--- src/rtl/ext_reg_req_ctrl.sv ---
// Request sequencer between a CPU access port and one external register.
// Optional hung-target timeout: define EXT_REQ_TIMEOUT_EN.
module ext_reg_req_ctrl #(
  parameter int WIDTH    = 32,
  parameter int SUBWORDS = 1,
  parameter int SEL_W    = (SUBWORDS > 1) ? $clog2(SUBWORDS) : 1,
  parameter int TIMEOUT  = 16
) (
  input  logic                clk,
  input  logic                rst,
  input  logic                cpu_req_valid_i,
  output logic                cpu_req_ready_o,
  input  logic                cpu_req_is_wr_i,
  input  logic [SEL_W-1:0]    cpu_sel_i,
  input  logic [WIDTH-1:0]    cpu_wr_data_i,
  input  logic [WIDTH-1:0]    cpu_wr_biten_i,
  output logic                cpu_rsp_valid_o,
  output logic [WIDTH-1:0]    cpu_rsp_rd_data_o,
  output logic                cpu_rsp_err_o,
  output logic [SUBWORDS-1:0] ext_req_o,
  output logic                ext_req_is_wr_o,
  output logic [WIDTH-1:0]    ext_wr_data_o,
  output logic [WIDTH-1:0]    ext_wr_biten_o,
  input  logic                ext_rd_ack_i,
  input  logic [WIDTH-1:0]    ext_rd_data_i,
  input  logic                ext_wr_ack_i
);

  typedef enum logic [1:0] {IDLE, REQ, WAIT, RESP} state_e;

  localparam logic [SEL_W:0] SEL_LIM = (SEL_W+1)'(SUBWORDS);

  state_e              state_q, state_d;
  logic                ready_q, ready_d;
  logic                rsp_valid_q, rsp_valid_d;
  logic [WIDTH-1:0]    rsp_rd_data_q, rsp_rd_data_d;
  logic                rsp_err_q, rsp_err_d;
  logic [SUBWORDS-1:0] ext_req_q, ext_req_d;
  logic                is_wr_q, is_wr_d;
  logic [WIDTH-1:0]    wr_data_q, wr_data_d;
  logic [WIDTH-1:0]    wr_biten_q, wr_biten_d;
  logic                sel_oob, ack_match, timeout;

  assign sel_oob   = {1'b0, cpu_sel_i} >= SEL_LIM;
  assign ack_match = is_wr_q ? ext_wr_ack_i : ext_rd_ack_i;

`ifdef EXT_REQ_TIMEOUT_EN
  localparam int CNT_W = $clog2(TIMEOUT + 1);
  logic [CNT_W-1:0] cnt_q, cnt_d;

  // Counter reads k on the k-th WAIT cycle, so expiry lands where an ack
  // TIMEOUT cycles after ext_req would.
  assign timeout = (state_q == WAIT) && (cnt_q == CNT_W'(TIMEOUT));

  always_comb begin
    cnt_d = cnt_q;
    if (state_q == REQ)
      cnt_d = CNT_W'(1);
    else if (state_q == WAIT && cnt_q != CNT_W'(TIMEOUT))
      cnt_d = cnt_q + 1'b1;
  end

  always_ff @(posedge clk) begin
    if (!rst) cnt_q <= '0;
    else      cnt_q <= cnt_d;
  end
`else
  assign timeout = 1'b0;
`endif

  always_comb begin
    state_d       = state_q;
    rsp_valid_d   = 1'b0;
    rsp_rd_data_d = '0;
    rsp_err_d     = 1'b0;
    ext_req_d     = '0;
    is_wr_d       = is_wr_q;
    wr_data_d     = wr_data_q;
    wr_biten_d    = wr_biten_q;
    case (state_q)
      IDLE: begin
        if (cpu_req_valid_i && ready_q) begin
          if (sel_oob) begin
            state_d     = RESP;
            rsp_valid_d = 1'b1;
            rsp_err_d   = 1'b1;
          end else begin
            state_d    = REQ;
            ext_req_d  = SUBWORDS'(1) << cpu_sel_i;
            is_wr_d    = cpu_req_is_wr_i;
            wr_data_d  = cpu_wr_data_i;
            wr_biten_d = cpu_wr_biten_i;
          end
        end
      end
      REQ, WAIT: begin
        if (ack_match) begin
          state_d       = RESP;
          rsp_valid_d   = 1'b1;
          rsp_rd_data_d = is_wr_q ? '0 : ext_rd_data_i;
        end else if (timeout) begin
          state_d     = RESP;
          rsp_valid_d = 1'b1;
          rsp_err_d   = 1'b1;
        end else begin
          state_d = WAIT;
        end
      end
      RESP: begin
        state_d    = IDLE;
        is_wr_d    = 1'b0;
        wr_data_d  = '0;
        wr_biten_d = '0;
      end
      default: state_d = IDLE;
    endcase
    ready_d = (state_d == IDLE);
  end

  always_ff @(posedge clk) begin
    if (!rst) begin
      state_q       <= IDLE;
      ready_q       <= 1'b0;
      rsp_valid_q   <= 1'b0;
      rsp_rd_data_q <= '0;
      rsp_err_q     <= 1'b0;
      ext_req_q     <= '0;
      is_wr_q       <= 1'b0;
      wr_data_q     <= '0;
      wr_biten_q    <= '0;
    end else begin
      state_q       <= state_d;
      ready_q       <= ready_d;
      rsp_valid_q   <= rsp_valid_d;
      rsp_rd_data_q <= rsp_rd_data_d;
      rsp_err_q     <= rsp_err_d;
      ext_req_q     <= ext_req_d;
      is_wr_q       <= is_wr_d;
      wr_data_q     <= wr_data_d;
      wr_biten_q    <= wr_biten_d;
    end
  end

  assign cpu_req_ready_o   = ready_q;
  assign cpu_rsp_valid_o   = rsp_valid_q;
  assign cpu_rsp_rd_data_o = rsp_rd_data_q;
  assign cpu_rsp_err_o     = rsp_err_q;
  assign ext_req_o         = ext_req_q;
  assign ext_req_is_wr_o   = is_wr_q;
  assign ext_wr_data_o     = wr_data_q;
  assign ext_wr_biten_o    = wr_biten_q;

endmodule

--- config.mk ---
export PLATFORM = asap7
export DESIGN_NAME = ext_reg_req_ctrl
export DESIGN_NICKNAME = d
export VERILOG_FILES = /design/src/rtl/ext_reg_req_ctrl.sv
export SDC_FILE = /design/constraint.sdc
export NUM_CORES = 1
export LEC_CHECK = 0
export BUFFER_PORTS_ARGS = -buffer_cell BUFx2_ASAP7_75t_R
export CAP_MARGIN = 20
export CORE_MARGIN = 1
export CORE_UTILIZATION = 48
export CORNER = TC
export DETAILED_ROUTE_END_ITERATION = 7
export PLACE_DENSITY = 0.87
export RECOVER_POWER = 25
export SLEW_MARGIN = 0
export SYNTH_ARGS = -nofsm -noshare
export SYNTH_HDL_FRONTEND = slang
export SYNTH_SLANG_ARGS = --single-unit
--- constraint.sdc ---
# times in ps, capacitances in fF
create_clock -name clk -period 270 [get_ports clk]
set_clock_uncertainty 15 [all_clocks]
set_input_delay 67.5 -clock clk [delete_from_list [all_inputs] [get_ports clk]]
set_output_delay 67.5 -clock clk [all_outputs]
set_load 3 [all_outputs]
--- asap7_excerpts/config.mk ---
# From asap7/config.mk (excerpt)
# A value set with ?= is a default, which the design's own settings replace.
export DONT_USE_CELLS          = *x1p*_ASAP7* *xp*_ASAP7*
export DONT_USE_CELLS          += SDF* ICG*
export MIN_ROUTING_LAYER       ?= M2
export MIN_CLK_ROUTING_LAYER   ?= M4
export MAX_ROUTING_LAYER       ?= M7
--- asap7_excerpts/tech.lef ---
# From asap7/lef/asap7_tech_1x_201209.lef (excerpt)
LAYER M2
  TYPE ROUTING ;
  DIRECTION HORIZONTAL ;
  WIDTH 0.018 ;
  PITCH 0.045 0.036 ;
END M2
LAYER M3
  TYPE ROUTING ;
  DIRECTION VERTICAL ;
  PITCH 0.036 ;
  WIDTH 0.018 ;
END M3
LAYER M4
  TYPE ROUTING ;
  DIRECTION HORIZONTAL ;
  PITCH 0.048 ;
  WIDTH 0.024 ;
END M4
LAYER M5
  TYPE ROUTING ;
  DIRECTION VERTICAL ;
  PITCH 0.048 ;
  WIDTH 0.024 ;
END M5
LAYER M6
  TYPE ROUTING ;
  DIRECTION HORIZONTAL ;
  PITCH 0.064 ;
  WIDTH 0.032 ;
END M6
LAYER M7
  TYPE ROUTING ;
  DIRECTION VERTICAL ;
  PITCH 0.064 ;
  WIDTH 0.032 ;
  TYPE ROUTING ;
  DIRECTION VERTICAL ;
END M7
# From asap7/lef/asap7sc7p5t_28_R_1x_220121a.lef (excerpt)
SITE asap7sc7p5t
  CLASS CORE ;
  SIZE 0.054 BY 0.270 ;
END asap7sc7p5t
--- asap7_excerpts/setRC.tcl ---
# From asap7/setRC.tcl (excerpt)
# Resistance in kohm and capacitance in fF, per um of wire. Final timing uses extracted values instead.
set_layer_rc -layer M2 -resistance 4.62311E-02 -capacitance 1.84542E-01
set_layer_rc -layer M3 -resistance 3.63251E-02 -capacitance 1.53955E-01
set_layer_rc -layer M4 -resistance 2.03083E-02 -capacitance 1.89434E-01
set_layer_rc -layer M5 -resistance 1.93005E-02 -capacitance 1.71593E-01
set_layer_rc -layer M6 -resistance 1.18619E-02 -capacitance 1.76146E-01
set_layer_rc -layer M7 -resistance 1.25311E-02 -capacitance 1.47030E-01
set_wire_rc -signal -resistance 3.23151E-02 -capacitance 1.73323E-01
set_wire_rc -clock -resistance 5.13971E-02 -capacitance 1.44549E-01
--- asap7_excerpts/cells.lib ---
/* Parts of the Liberty data used for synthesis and timing (excerpt, values as in the source).
   Cells: for some kinds of gate, the type with the most total area after synthesis (run 1). Some
   cells of the worst setup path after layout (run 1) are included. Delay tables are given for some
   arcs of that path. Units and nominal conditions, the same in each file, are given once. Other
   cells, attributes and tables are omitted. */
/* asap7/lib/NLDM/asap7sc7p5t_AO_RVT_TT_nldm_211120.lib.gz */
library (asap7sc7p5t_AO_RVT_TT_nldm_211120) {
  delay_model : table_lookup;
  capacitive_load_unit (1,ff);
  leakage_power_unit : "1pW";
  time_unit : "1ps";
  voltage_unit : "1V";
  nom_temperature : 25;
  nom_voltage : 0.7;
  operating_conditions (PVT_0P7V_25C) {
    process : 1;
    temperature : 25;
    voltage : 0.7;
  }
  cell (AO32x1_ASAP7_75t_R) {
    area : 0.11664;
    leakage_power () {
      value : 118.948;
    }
    pin (Y) {
      direction : output;
      function : "(A1 * A2 * A3) + (B1 * B2)";
    }
    pin (A1) {
      direction : input;
      capacitance : 0.502399;
      rise_capacitance : 0.498511;
      fall_capacitance : 0.502399;
    }
    pin (A2) {
      direction : input;
      capacitance : 0.416872;
      rise_capacitance : 0.416872;
      fall_capacitance : 0.413182;
    }
    pin (A3) {
      direction : input;
      capacitance : 0.465327;
      rise_capacitance : 0.465327;
      fall_capacitance : 0.461051;
    }
    pin (B1) {
      direction : input;
      capacitance : 0.443051;
      rise_capacitance : 0.443051;
      fall_capacitance : 0.443037;
    }
    pin (B2) {
      direction : input;
      capacitance : 0.401133;
      rise_capacitance : 0.401133;
      fall_capacitance : 0.395474;
    }
  }
}
/* asap7/lib/NLDM/asap7sc7p5t_INVBUF_RVT_TT_nldm_220122.lib.gz */
library (asap7sc7p5t_INVBUF_RVT_TT_nldm_211120) {
  lu_table_template (delay_template_7x7_x1) {
    variable_1 : input_net_transition;
    variable_2 : total_output_net_capacitance;
  }
  cell (BUFx2_ASAP7_75t_R) {
    area : 0.0729;
    pin (Y) {
      direction : output;
      function : "A";
      timing () {
        related_pin : "A";
        timing_sense : positive_unate;
        timing_type : combinational;
        cell_rise (delay_template_7x7_x1) {
          index_1 ("5, 10, 20, 40, 80, 160, 320");
          index_2 ("1.44, 2.88, 5.76, 11.52, 23.04, 46.08, 92.16");
          values ( \
            "17.1391, 20.4947, 26.5415, 38.1179, 60.9729, 106.576, 197.685", \
            "18.9382, 22.2233, 28.3809, 39.8884, 62.7182, 108.327, 199.436", \
            "22.2077, 25.515, 31.5351, 43.0399, 65.9169, 111.526, 202.637", \
            "27.6291, 31.04, 37.1229, 48.6769, 71.4952, 117.088, 208.215", \
            "34.9755, 38.488, 44.615, 56.2311, 79.1033, 124.755, 215.846", \
            "44.65, 48.4698, 54.6971, 66.3408, 89.2373, 135.164, 226.117", \
            "56.8816, 61.3067, 67.9985, 79.7046, 102.412, 148.057, 239.265" \
          );
        }
      }
    }
    pin (A) {
      direction : input;
      capacitance : 0.534279;
      rise_capacitance : 0.534279;
      fall_capacitance : 0.53423;
    }
  }
  cell (INVx1_ASAP7_75t_R) {
    area : 0.04374;
    leakage_power () {
      value : 51.1588;
    }
    pin (Y) {
      direction : output;
      function : "!A";
      timing () {
        related_pin : "A";
        timing_sense : negative_unate;
        timing_type : combinational;
        cell_rise (delay_template_7x7_x1) {
          index_1 ("5, 10, 20, 40, 80, 160, 320");
          index_2 ("0.72, 1.44, 2.88, 5.76, 11.52, 23.04, 46.08");
          values ( \
            "6.90715, 9.84125, 15.5755, 26.9756, 49.6911, 95.0852, 185.841", \
            "8.69936, 11.6159, 17.3129, 28.738, 51.4415, 96.774, 187.526", \
            "11.5932, 15.2686, 21.1646, 32.4575, 55.0418, 100.506, 191.151", \
            "15.6899, 20.6986, 28.2361, 39.9619, 62.513, 107.798, 198.791", \
            "21.0838, 28.1233, 38.7407, 54.3196, 77.9532, 123.03, 213.516", \
            "28.5652, 38.3047, 53.061, 74.7708, 106.1, 154.007, 243.749", \
            "38.8422, 52.0426, 72.259, 102.852, 146.785, 210.057, 305.864" \
          );
        }
      }
    }
    pin (A) {
      direction : input;
      capacitance : 0.619928;
      rise_capacitance : 0.619928;
      fall_capacitance : 0.619647;
    }
  }
}
/* asap7/lib/NLDM/asap7sc7p5t_SEQ_RVT_TT_nldm_220123.lib */
library (asap7sc7p5t_SEQ_RVT_TT_nldm_220123) {
  lu_table_template (delay_template_7x7) {
    variable_1 : input_net_transition;
    variable_2 : total_output_net_capacitance;
  }
  cell (DFFHQNx1_ASAP7_75t_R) {
    area : 0.2916;
    leakage_power () {
      value : 229.737;
    }
    pin (QN) {
      direction : output;
      function : "IQN";
      timing () {
        related_pin : "CLK";
        timing_sense : non_unate;
        timing_type : rising_edge;
        cell_fall (delay_template_7x7) {
          index_1 ("5, 10, 20, 40, 80, 160, 320");
          index_2 ("0.72, 1.44, 2.88, 5.76, 11.52, 23.04, 46.08");
          values ( \
            "45.3965, 50.6291, 58.9449, 71.3712, 92.0028, 130.155, 205.035", \
            "47.1353, 52.3665, 60.6831, 73.1098, 93.7363, 131.906, 206.78", \
            "50.4067, 55.6394, 63.9543, 76.3841, 97.0178, 135.181, 210.049", \
            "56.0443, 61.2689, 69.5821, 82.014, 102.663, 140.816, 215.688", \
            "63.7522, 69.0054, 77.3232, 89.7627, 110.403, 148.556, 223.446", \
            "74.2208, 79.4393, 87.7537, 100.194, 120.85, 159.017, 233.905", \
            "88.24, 93.4425, 101.744, 114.199, 134.848, 173.039, 247.907" \
          );
        }
      }
    }
    pin (CLK) {
      direction : input;
      capacitance : 0.474736;
      rise_capacitance : 0.474467;
      fall_capacitance : 0.474736;
    }
    pin (D) {
      direction : input;
      capacitance : 0.558822;
      rise_capacitance : 0.558822;
      fall_capacitance : 0.555706;
    }
    ff (IQN,IQNN) {
      clocked_on : "CLK";
      next_state : "!D";
    }
  }
}
/* asap7/lib/NLDM/asap7sc7p5t_SIMPLE_RVT_TT_nldm_211120.lib.gz */
library (asap7sc7p5t_SIMPLE_RVT_TT_nldm_211120) {
  cell (AND2x2_ASAP7_75t_R) {
    area : 0.08748;
    leakage_power () {
      value : 149.786;
    }
    pin (Y) {
      direction : output;
      function : "(A * B)";
    }
    pin (A) {
      direction : input;
      capacitance : 0.483326;
      rise_capacitance : 0.483326;
      fall_capacitance : 0.470103;
    }
    pin (B) {
      direction : input;
      capacitance : 0.526322;
      rise_capacitance : 0.526025;
      fall_capacitance : 0.526322;
    }
  }
}
# Cells and area after synthesis (run 1), for the excerpt's cell types
[synth_cell_usage] lib_cell="DFFHQNx1" count=103 total_area_um2=30.035
[synth_cell_usage] lib_cell="AND2x2" count=67 total_area_um2=5.861
[synth_cell_usage] lib_cell="INVx1" count=104 total_area_um2=4.549
[synth_cell_usage] lib_cell="AO32x1" count=34 total_area_um2=3.966
[synth_cell_usage] lib_cell="BUFx2" count=15 total_area_um2=1.094
[synth_cell_usage] lib_cell="types not in the excerpt (11)" count=83 total_area_um2=8.456
[synth_cell_usage] lib_cell="total" count=406 total_area_um2=53.961

# Cell delays on the worst setup path of the routed design (run 1)
# Loads are pin plus wire capacitance. Wire resistance can move a delay away from a plain table lookup.
[layout_path_start] path_kind="reg-to-output" launch_clk_at_ps=68.6
[layout_path_arcs] lib_cell="DFFHQNx1" pins="CLK to QN" edges="rise to fall" wire_delay_in_ps=0.0 input_slew_ps=48.9 output_load_fF=1.80 cell_delay_ps=65.0
[layout_path_arcs] lib_cell="INVx1" pins="A to Y" edges="fall to rise" wire_delay_in_ps=0.2 input_slew_ps=28.1 output_load_fF=0.88 cell_delay_ps=14.1
[layout_path_arcs] lib_cell="BUFx2" pins="A to Y" edges="rise to rise" wire_delay_in_ps=0.1 input_slew_ps=15.5 output_load_fF=3.26 cell_delay_ps=24.7
[layout_path_end] t_arrival_ps=173.0 t_required_ps=187.5 path_slack_ps=14.5

==> results.txt, run 1 <==
----------------------------------------------------
[STA]
  Worst hold margin ... about 10 ps
  Final worst slack ... 14.5 ps
  Number of failing setup endpoints in the final timing report ... 0
  Final Hold Violating Endpoints ... 0
  Pins Over Slew Limit ... 0
  Final worst-path cycle share ... roughly 95%
  Time the final worst path needs with I/O delays and setup ... about 260 ps
  Max-Slew Margin vs Limit ... a little under two thirds
  Unrepaired setup endpoints after global routing ... false
  Transition time at the pin with the least slew margin ... 116 ps
  Max Fclk ... 3910 MHz

[GRT]
  Global-route wire length before repair ... between 2 and 2.5 mm
  Via count of the first global-routing pass ... 4560
  Pin count of the biggest net entering global routing ... 36
  All-Layer GR Usage ... just under 10%
  Global-route congestion overflow total ... 0

[Worst setup path]
  Critical path cell sequence ... INVx1 > BUFx2
  Setup crit start kind ... register
  Required time reported for the critical path endpoint ... around 190 ps
  Worst EP arrival ... approximately 170 ps
  Kind of critical path ... reg2out
  Type of element capturing the critical path ... output pin
  Slowest cell delay on critical path ... 65 ps
  Critical path's slowest cell ... DFFHQNx1
  Maximum fanout count along the critical path ... 2
  Setup slack, reg-to-reg ... ~18 ps

[Clock network]
  Clk buf depth ... 2
  Clock tree root driver cell ... BUFx2
  Resize count post-CTS ... 0
  Clock tree sinks ... around 100
  Clock-pin slew on the worst setup and hold paths ... roughly 50 ps
  Number of clock buffers inserted by TritonCTS ... 9
  Number of hold buffers added after CTS ... 67
  Clock tree from TritonCTS ... done
  Post-CTS Repair Setup Buffers ... 0
  Worst-skew pair later-pin latency ... 68 ps
  Total number of H-tree levels ... 3

[Routing]
  Top routing layer in use ... M5
  Vias per cell ... 5.74
  DRT Pass-1 Iters ... 4
  M4 routed WL ... 187 um
  Wire length on M3 ... roughly 600 um
  Iter 0 DRT Violations ... 108
  DRC ... 0
  Antenna Violating Nets Remaining ... 0
  Post-detailed-routing wire length ... around 1.3 mm
  Count of vias placed by the detailed router ... between 4000 and 5000
  Routed length per instance ... ~1.7 um
  M2 WL ... roughly 390 um

[Die]
  Placement row count ... 38
  Die ar. ... 159 sq um
  Starting utilization of the core area ... approximately 50%
  Vert. Die Dim ... ~13 um
  Core region area ... ~110 sq um
  Number of ports placed on the die boundary ... ~200
  Die width ... around 13 um

[Place]
  Final weighted congestion in routability-driven placement ... approximately 0.57
  Dpl ws ... -4.50 ps
  Count of port buffers added during placement ... between 200 and 250
  HPWL after DPL ... ~960 um

[Final layout]
  Number of diodes ... 0
  Ratio of cells with drive above 1 in the final layout ... about three fifths
  Post-layout util ... 72.1%
  Final-stage net count ... around 790
  Fillcell total ... between 400 and 500
  Post-synthesis to final-layout area growth ... 44.3%

[Status]
  Run status ... finished, final reports clean

[Flow run]
  Number of max-cap violations ... 0

[Power and ir drop]
  Ratio of total power to cell area ... 14100 nW/um^2
  Peak supply drop ... about 6.8 mV
  Leakage power total ... around 80 nW

[Synth]
  Mean instance size in the synthesized netlist ... 0.133 sq um
  Count of unique library cells instantiated by Yosys ... 16
  Flip-flop and latch count after synthesis ... about 100
  Total number of yosys warnings ... 1
  Sequential fraction of the synthesis area ... between 50% and 60%
  Net Count, Synth ... ~510
  Cells after Synth ... 406
  Netlist Area Pre-Place ... 54.0 sq um

[Min path]
  Hold Path Class ... in2reg

----------------------------------------------------
critical path, delay by kind of cell, from the launching register on:
family / cells / cell delay, ps
flops: 1 / 65
buf+inv: 2 / 39
layout by cell type, fill, tap and decap left out, types with 2 or more instances in the layout:
cell type	count
BUFx2	286
INVx1	104
DFFHQNx1	103
AND2x2	67
OA21x2	35
AO32x1	34
NOR2x1	32
BUFx6f	8
BUFx3	7
AND3x1	3
INVx3	2
BUFx24	2
synthesized netlist by cell type (all sizes together):
library cell | number | area (sq um)
AND2 | 67 | 5.86
AND3 | 3 | 0.262
AND4 | 1 | 0.102
AND5 | 1 | 0.292
AO21 | 1 | 0.0875
AO32 | 34 | 3.97
BUF | 23 | 2.14
DFFHQN | 103 | 30.0
INV | 105 | 4.62
NOR2 | 32 | 2.86
OA21 | 35 | 3.57
XOR2 | 1 | 0.160
routing by layer:
layer / global-route usage [%] / up-vias
M7: 0 / -
M5: 5.95 / 0
M4: 6.04 / 138
M2: 17.5 / 2107
M6: 0 / 0
M3: 19.5 / 354
M1: - / 1795
path summary, 6_finish.rpt:
check,start,endpoint,cells after the start
worst max-delay path,ext_wr_biten_o[22],ext_wr_biten_o[22],2
worst min-delay path,ext_rd_data_i[1],cpu_rsp_rd_data_o[1],3
worst max register to register,state_q[1],cpu_rsp_rd_data_o[15],5
worst min register to register,ext_wr_biten_o[21],ext_wr_biten_o[21],2
cell families after synthesis:
family	synth area share, %
buffers and inverters	12.5
AND/OR/NAND/NOR	17.4
flip-flops	55.7
AO/OA/AOI/OAI	14.1
XOR/XNOR	0.297
area by class of cell:
class / count / area (sq um) / share of cell area, %
Sequential cell: 103 / 30.0 / 38.6
Timing Repair Buffer: 290 / 21.8 / 28.0
Multi-Input combinational cell: 175 / 17.1 / 22.0
Inverter: 105 / 4.62 / 5.94
Tap cell: 76 / 2.22 / 2.85
Clock buffer: 14 / 1.88 / 2.42
Clock inverter: 2 / 0.175 / 0.225
state kept, by name, summed over array words and instances, names as in the netlist:
signal and count:
state_q 2, ext_wr_biten_o 32, ext_req_is_wr_o 1, cpu_rsp_rd_data_o 32
ext_wr_data_o 32, cpu_rsp_valid_o 1, cpu_rsp_err_o 1, ext_req_o 1
cpu_req_ready_o 1
metrics by stage:
step	area, sq um	power (mW)	setup TNS, ps	instances
6_report	77.9	1.10	0	765
5_1_grt	77.9	1.13	0	765
4_1_cts	78.2	1.11	0	765
3_5_place_dp	71.2	0.829	-77.2	682
3_3_place_gp	71.2	0.825	-63.6	682
2_1_floorplan	54.0	0.737	0	406
power breakdown:
| group | switching [mW] | internal [mW] | total, mW |
|---|---|---|---|
| Clock | 0.148 | 0.134 | 0.281 |
| Combinational | 0.138 | 0.139 | 0.277 |
| Sequential | 0.0192 | 0.523 | 0.542 |
| Total | 0.305 | 0.796 | 1.10 |
(Power assumes the default switching activity.)
==> run 2, diff against run 1 <==
- BUFFER_PORTS_ARGS: -buffer_cell BUFx2_ASAP7_75t_R -> -buffer_cell BUFx4_ASAP7_75t_R
==> results.txt, run 2 (same netlist as run 1, synthesis figures left out) <==
----------------------------------------------------
[Status]
  Run status ... finished, final reports clean

[Routing]
  Iter 0 DRT Violations ... 148 (+37%)
  Routed length per instance ... 1.74 um (+3.5%)
  M2 WL ... 417 um (+6.9%)
  Wire length on M3 ... 592 um (-0.67%)
  Count of vias placed by the detailed router ... 4299 (-2.2%)
  DRC ... 0 (unchanged)
  M4 routed WL ... 172 um (-8.0%)
  DRT Pass-1 Iters ... 4 (unchanged)
  Antenna Violating Nets Remaining ... 0 (unchanged)
  Vias per cell ... 5.76 (+0.33%)
  Post-detailed-routing wire length ... 1.30 mm (+0.93%)

[Clock network]
  Worst-skew pair later-pin latency ... 70 ps (about the same)
  Clock tree from TritonCTS ... done
  Clk buf depth ... 2 (unchanged)
  Clock tree root driver cell ... BUFx2
  Total number of H-tree levels ... 3 (unchanged)
  Clock tree sinks ... 103 (unchanged)
  Post-CTS Repair Setup Buffers ... 0 (unchanged)
  Clock-pin slew on the worst setup and hold paths ... 45 ps (-4 ps)
  Number of clock buffers inserted by TritonCTS ... 9 (unchanged)

[Min path]
  Hold Path Class ... in2reg

[STA]
  Transition time at the pin with the least slew margin ... 119 ps (+2.91 ps)
  Pins Over Slew Limit ... 0 (unchanged)
  Final Hold Violating Endpoints ... 0 (unchanged)
  Max-Slew Margin vs Limit ... 62.8% (-0.91 points)
  Unrepaired setup endpoints after global routing ... false
  Max Fclk ... 3860 MHz (-1.3%)
  Final worst slack ... 11.1 ps (-3.35 ps)
  Number of failing setup endpoints in the final timing report ... 0 (unchanged)
  Final worst-path cycle share ... 95.9% (+1.2 points)
  Final-layout setup total negative slack ... 0 ps (unchanged)
  Time the final worst path needs with I/O delays and setup ... 259 ps (+3.35 ps)

[Worst setup path]
  Required time reported for the critical path endpoint ... 188 ps (about the same)
  Setup crit start kind ... register
  Slowest cell delay on critical path ... 66 ps (about the same)
  Worst EP arrival ... 176 ps (+3 ps)
  Type of element capturing the critical path ... output pin
  Critical path's slowest cell ... DFFHQNx1
  Kind of critical path ... reg2out
  Maximum fanout count along the critical path ... 2 (unchanged)
  Critical path cell sequence ... INVx1 > BUFx4

[GRT]
  All-Layer GR Usage ... 9.34% (-0.57 points)
  Pin count of the biggest net entering global routing ... 36 (unchanged)
  Global-route congestion overflow total ... 0 (unchanged)
  Via count of the first global-routing pass ... 4172 (-8.5%)
  Global-route wire length before repair ... 1.91 mm (-7.6%)

[Place]
  HPWL after DPL ... 999 um (+4.4%)
  Count of port buffers added during placement ... 203 (unchanged)
  Placement-stage cell area ... 77.2 sq um (+8.4%)
  Placed cell count ... 683 (+0.15%)
  Final weighted congestion in routability-driven placement ... 0.574 (+0.21%)
  Dpl ws ... -5.20 ps (-0.704 ps)

[Die]
  Starting utilization of the core area ... 49.9% (unchanged)
  Core region area ... 108 sq um (unchanged)
  Number of ports placed on the die boundary ... 204 (unchanged)
  Die ar. ... 159 sq um (unchanged)
  Placement row count ... 38 (unchanged)
  Vert. Die Dim ... 12.6 um (unchanged)
  Die width ... 12.6 um (unchanged)

[Power and ir drop]
  Leakage power total ... 91.7 nW (+15%)
  Ratio of total power to cell area ... 13100 nW/um^2 (-7.3%)
  Peak supply drop ... 7.10 mV (+4.4%)

[Final layout]
  Final-stage net count ... 771 (-2.0%)
  Number of diodes ... 0 (unchanged)
  Commonest cells after routing, fill and taps aside ... BUFx4 (202), INVx1 (104), DFFHQNx1 (103), AND2x2 (67), BUFx2 (66)
  Most common library cell in the layout ignoring fill and taps ... BUFx4
  Ratio of cells with drive above 1 in the final layout ... 58.5% (-1.1 points)
  Fillcell total ... 477 (-0.63%)
  Number of cells in the finished layout apart from fillers ... 746 (-2.5%)
  Post-synthesis to final-layout area growth ... 51.6%
  Area of all placed cells without fillers ... 81.8 sq um (+5.1%)

[Flow run]
  Number of max-cap violations ... 0 (unchanged)

----------------------------------------------------
==> run 2: cell types whose count changed in the layout (fill, tap and decap cells not counted) <==
| cell | before | now |
|---|---|---|
| INVx3 | 2 | 1 |
| INVx5 | 1 | 0 |
| BUFx24 | 2 | 1 |
| BUFx4f | 0 | 2 |
| BUFx3 | 7 | 11 |
| BUFx4 | 0 | 202 |
| BUFx6f | 8 | 4 |
| BUFx2 | 286 | 66 |
==> run 2: through the flow <==
stage / total power, mW / util (%) / hold slack (ps)
finish: 1.07 / 75.7 / 5.92
global route: 1.10 / 75.7 / 0.234
CTS: 1.07 / 72.8 / 0.00840
detailed placement: 0.867 / 71.4 / 48.5
global placement: 0.862 / 71.4 / 48.0
floorplan: 0.737 / - / 54.4
==> run 2: path summary, 6_finish.rpt <==
check	endpoint	startpoint	slack, ps	depth (start not counted)
setup / recovery	ext_wr_data_o[2]	ext_wr_data_o[2]	11	2
hold / removal	ext_wr_biten_o[14]	cpu_wr_biten_i[14]	6	2
setup reg to reg	cpu_rsp_rd_data_o[20]	state_q[1]	14	4
hold reg to reg	ext_wr_biten_o[21]	ext_wr_biten_o[21]	47	2
==> run 2: critical path: cells and delay by family, from the launching register on <==
family | cells | cell delay [ps]
buffers and inverters | 2 | 41
flip-flops | 1 | 66
==> run 2: routing by layer <==
layer	share of wire, %	global-route usage, %
M2	32	16.8
M3	46	17.1
M4	13	6.41
M5	8.9	6.31
M6	0	0
M7	0	0
==> run 2: report_power, final <==
| part | internal, mW | switching (mW) | total [mW] | leakage [nW] |
|---|---|---|---|---|
| clock | 0.0842 | 0.135 | 0.220 | 1.60 |
| sequential | 0.523 | 0.0200 | 0.543 | 22.7 |
| combinational | 0.172 | 0.136 | 0.309 | 67.4 |
==> run 2: repair_timing <==
| item | 4_1_cts | 5_1_grt |
|---|---|---|
| gates resized for setup | 0 | 1 |
| hold endpoints to repair | 1 | 52 |
| hold buffers | 1 | 49 |
| setup endpoints to repair | 0 | 1 |
==> run 2: cell type report <==
type	instances	area (sq um)	share of cell area (%)
Sequential cell	103	30.0	36.7
Timing Repair Buffer	274	26.5	32.4
Multi-Input combinational cell	175	17.1	20.9
Inverter	105	4.62	5.65
Tap cell	76	2.22	2.71
Clock buffer	13	1.36	1.66
==> run 3, diff against run 2 <==
- SETUP_SLACK_MARGIN: unset -> 30.0
==> results.txt, run 3 (same netlist as run 1, synthesis figures left out) <==
----------------------------------------------------
[Status]
  Run status ... finished, final reports clean

[Power and ir drop]
  Share of power burned in combinational logic ... 34.9% (+6.1 points)
  Ratio of total power to cell area ... 12700 nW/um^2 (-2.7%)
  Internal Pwr Total ... 849 uW (+8.8%)
  Clock network fraction of total power ... 18.9% (-1.6 points)
  Switching Share ... 27.7% (+0.52 points)
  Peak supply drop ... 7.89 mV (+11%)
  Sum of internal, switching and leakage power ... 1.17 mW (+9.6%)
  Leakage power total ... 123 nW (+34%)
  Share of total power in sequential cells ... 46.2% (-4.5 points)
  Sw power ... 326 uW (+12%)

[Final layout]
  Most common library cell in the layout ignoring fill and taps ... BUFx6f
  Ratio of cells with drive above 1 in the final layout ... 63.4% (+4.9 points)
  Post-synthesis to final-layout area growth ... 70.9%
  Area of all placed cells without fillers ... 92.2 sq um (+13%)
  Commonest cells after routing, fill and taps aside ... BUFx6f (116), DFFHQNx1 (103), BUFx4 (102), INVx1 (89), BUFx2 (56)
  Final-stage net count ... 811 (+5.2%)
  Number of diodes ... 0 (unchanged)

[Clock network]
  Clock tree from TritonCTS ... done
  Worst-skew pair later-pin latency ... 70 ps (about the same)
  Clk buf depth ... 2 (unchanged)
  Clock-pin slew on the worst setup and hold paths ... 45 ps (about the same)
  Number of clock buffers inserted by TritonCTS ... 9 (unchanged)
  Clock tree root driver cell ... BUFx2
  Clock tree sinks ... 103 (unchanged)
  Total number of H-tree levels ... 3 (unchanged)

[STA]
  Pins Over Slew Limit ... 0 (unchanged)
  Max Fclk ... 3890 MHz (+0.82%)
  Final worst-path cycle share ... 95.1% (-0.78 points)
  Final Hold Violating Endpoints ... 0 (unchanged)
  Transition time at the pin with the least slew margin ... 69.4 ps (-49.7 ps)
  Number of failing setup endpoints in the final timing report ... 0 (unchanged)
  Max-Slew Margin vs Limit ... 78.3% (+16 points)
  Time the final worst path needs with I/O delays and setup ... 257 ps (-2.11 ps)
  Unrepaired setup endpoints after global routing ... true

[GRT]
  Global routing M2 resource utilization ... 18.1% (+1.3 points)
  All-Layer GR Usage ... 10.8% (+1.4 points)
  M3 layer usage reported by global route ... 21.5% (+4.4 points)
  Global-route wire length before repair ... 2.18 mm (+14%)
  Pin count of the biggest net entering global routing ... 36 (unchanged)
  Busiest metal layer after global routing ... M3
  Global-route congestion overflow total ... 0 (unchanged)
  Via count of the first global-routing pass ... 4548 (+9.0%)
  GR Layer Usage M4 ... 6.98% (+0.57 points)

[Worst setup path]
  Capturing point of the worst reg2reg path ... ext_wr_biten_o[25]
  Slowest cell delay on critical path ... 65 ps (about the same)
  Worst EP arrival ... 299 ps (+123 ps)
  Maximum fanout count along the critical path ... 5 (+3)
  Critical path cell sequence ... INVx3 > AND5x1 > BUFx6f > BUFx2 > AND2x4 > OA21x2
  Critical path's slowest cell ... DFFHQNx1
  Setup slack, reg-to-reg ... 13 ps (about the same)
  Required time reported for the critical path endpoint ... 312 ps (+125 ps)
  Type of element capturing the critical path ... register
  Kind of critical path ... reg2reg
  Setup crit start kind ... register
  Source of the worst register-to-register timing path ... cpu_req_ready_o
  Depth of the worst register-to-register path ... 6 (+2)

[Die]
  Number of ports placed on the die boundary ... 204 (unchanged)
  Core region area ... 108 sq um (unchanged)
  Starting utilization of the core area ... 49.9% (unchanged)
  Die width ... 12.6 um (unchanged)
  Vert. Die Dim ... 12.6 um (unchanged)
  Die ar. ... 159 sq um (unchanged)
  Placement row count ... 38 (unchanged)

[Min path]
  Hold Path Class ... in2reg
  Startpoint of the tightest hold check path ... cpu_wr_biten_i[31]
  Worst Hold Depth ... 2 (unchanged)
  Worst-case hold path end point ... ext_wr_biten_o[31]

[Routing]
  Post-detailed-routing wire length ... 1.56 mm (+20%)
  DRC ... 0 (unchanged)
  DRT Pass-1 Iters ... 3 (-1)
  Routed length per instance ... 1.98 um (+14%)
  Iter 0 DRT Violations ... 111 (-25%)
  Antenna Violating Nets Remaining ... 0 (unchanged)
  Count of vias placed by the detailed router ... 4663 (+8.5%)
  Vias per cell ... 5.93 (+2.9%)

[Place]
  HPWL after DPL ... 999 um (unchanged)
  Final weighted congestion in routability-driven placement ... 0.574 (unchanged)
  Placement-stage cell area ... 77.2 sq um (unchanged)
  Count of port buffers added during placement ... 203 (unchanged)

[Flow run]
  Number of max-cap violations ... 0 (unchanged)

----------------------------------------------------
run 3: changes by cell type in the layout (fill, tap and decap cells not counted), moves of 3 or more:
cell	before	now
BUFx6f	4	116
BUFx4	202	102
BUFx3	11	45
INVx1	104	89
INVx2	0	15
AND2x2	67	54
AND2x4	0	13
BUFx2	66	56
NOR2x1	32	28
NOR2x2	0	4
BUFx12f	0	3
run 3: metrics by stage:
stage          setup WS (ps)  setup TNS, ps  hold WS (ps)  utilization (%)  instances
2_1_floorplan           32.6              0          54.4                -        406
3_3_place_gp           -3.96          -80.1          48.0             71.4        683
3_5_place_dp           -5.20           -113          48.5             71.4        683
4_1_cts                 13.8              0       0.00840             80.4        735
5_1_grt                 3.75              0         -1.32             85.4        786
6_report                13.2              0          5.94             85.4        786
run 3: repair_timing:
item | 4_1_cts | 5_1_grt
gates cloned | 5 | 3
pin swaps | 14 | 39
hold endpoints to repair | 1 | 35
setup endpoints to repair | 140 | 191
setup buffers | 33 | 16
gates resized for setup | 219 | 56
hold buffers | 1 | 32
run 3: per-layer routing:
metal,part of all wire [%],wire length [um]
M2,30,467
M3,49,766
M4,13,196
M5,8.0,124
M6,0,0
M7,0,0
run 3: cell type report:
type | instances | area (sq um)
Multi-Input combinational cell | 176 | 18.2
Clock buffer | 13 | 1.36
Sequential cell | 103 | 30.0
Tap cell | 76 | 2.22
Inverter | 105 | 4.84
Fill cell | 407 | 15.8
Timing Repair Buffer | 313 | 35.6
run 3: power by group through the flow:
stage	combinational, mW	sequential [mW]	clock, mW
after floorplan	0.174	0.563	0
after global placement	0.297	0.565	0
after detailed placement	0.301	0.566	0
after CTS	0.370	0.543	0.223
after global routing	0.425	0.545	0.236
final	0.411	0.543	0.222
run 3: worst max-delay path by stage:
| stage | from | end | slack [ps] |
|---|---|---|---|
| 6_report | cpu_req_ready_o | ext_wr_biten_o[25] | 13 |
| 5_1_grt | cpu_req_ready_o | cpu_req_ready_o | 4 |
| 4_1_cts | ext_req_is_wr_o | ext_req_is_wr_o | 14 |
| 3_5_place_dp | cpu_sel_i | ext_wr_data_o[19] | -5 |
| 3_3_place_gp | cpu_sel_i | ext_wr_data_o[15] | -4 |
| 2_1_floorplan | cpu_sel_i | ext_wr_biten_o[29] | 33 |
run 3: worst max-delay path: cells and delay by family (launching register included):
kind / cells / cell delay (ps)
AND/OR/NAND/NOR: 2 / 73
AO/OA/AOI/OAI: 1 / 20
flip-flops: 1 / 65
buffers and inverters: 3 / 69
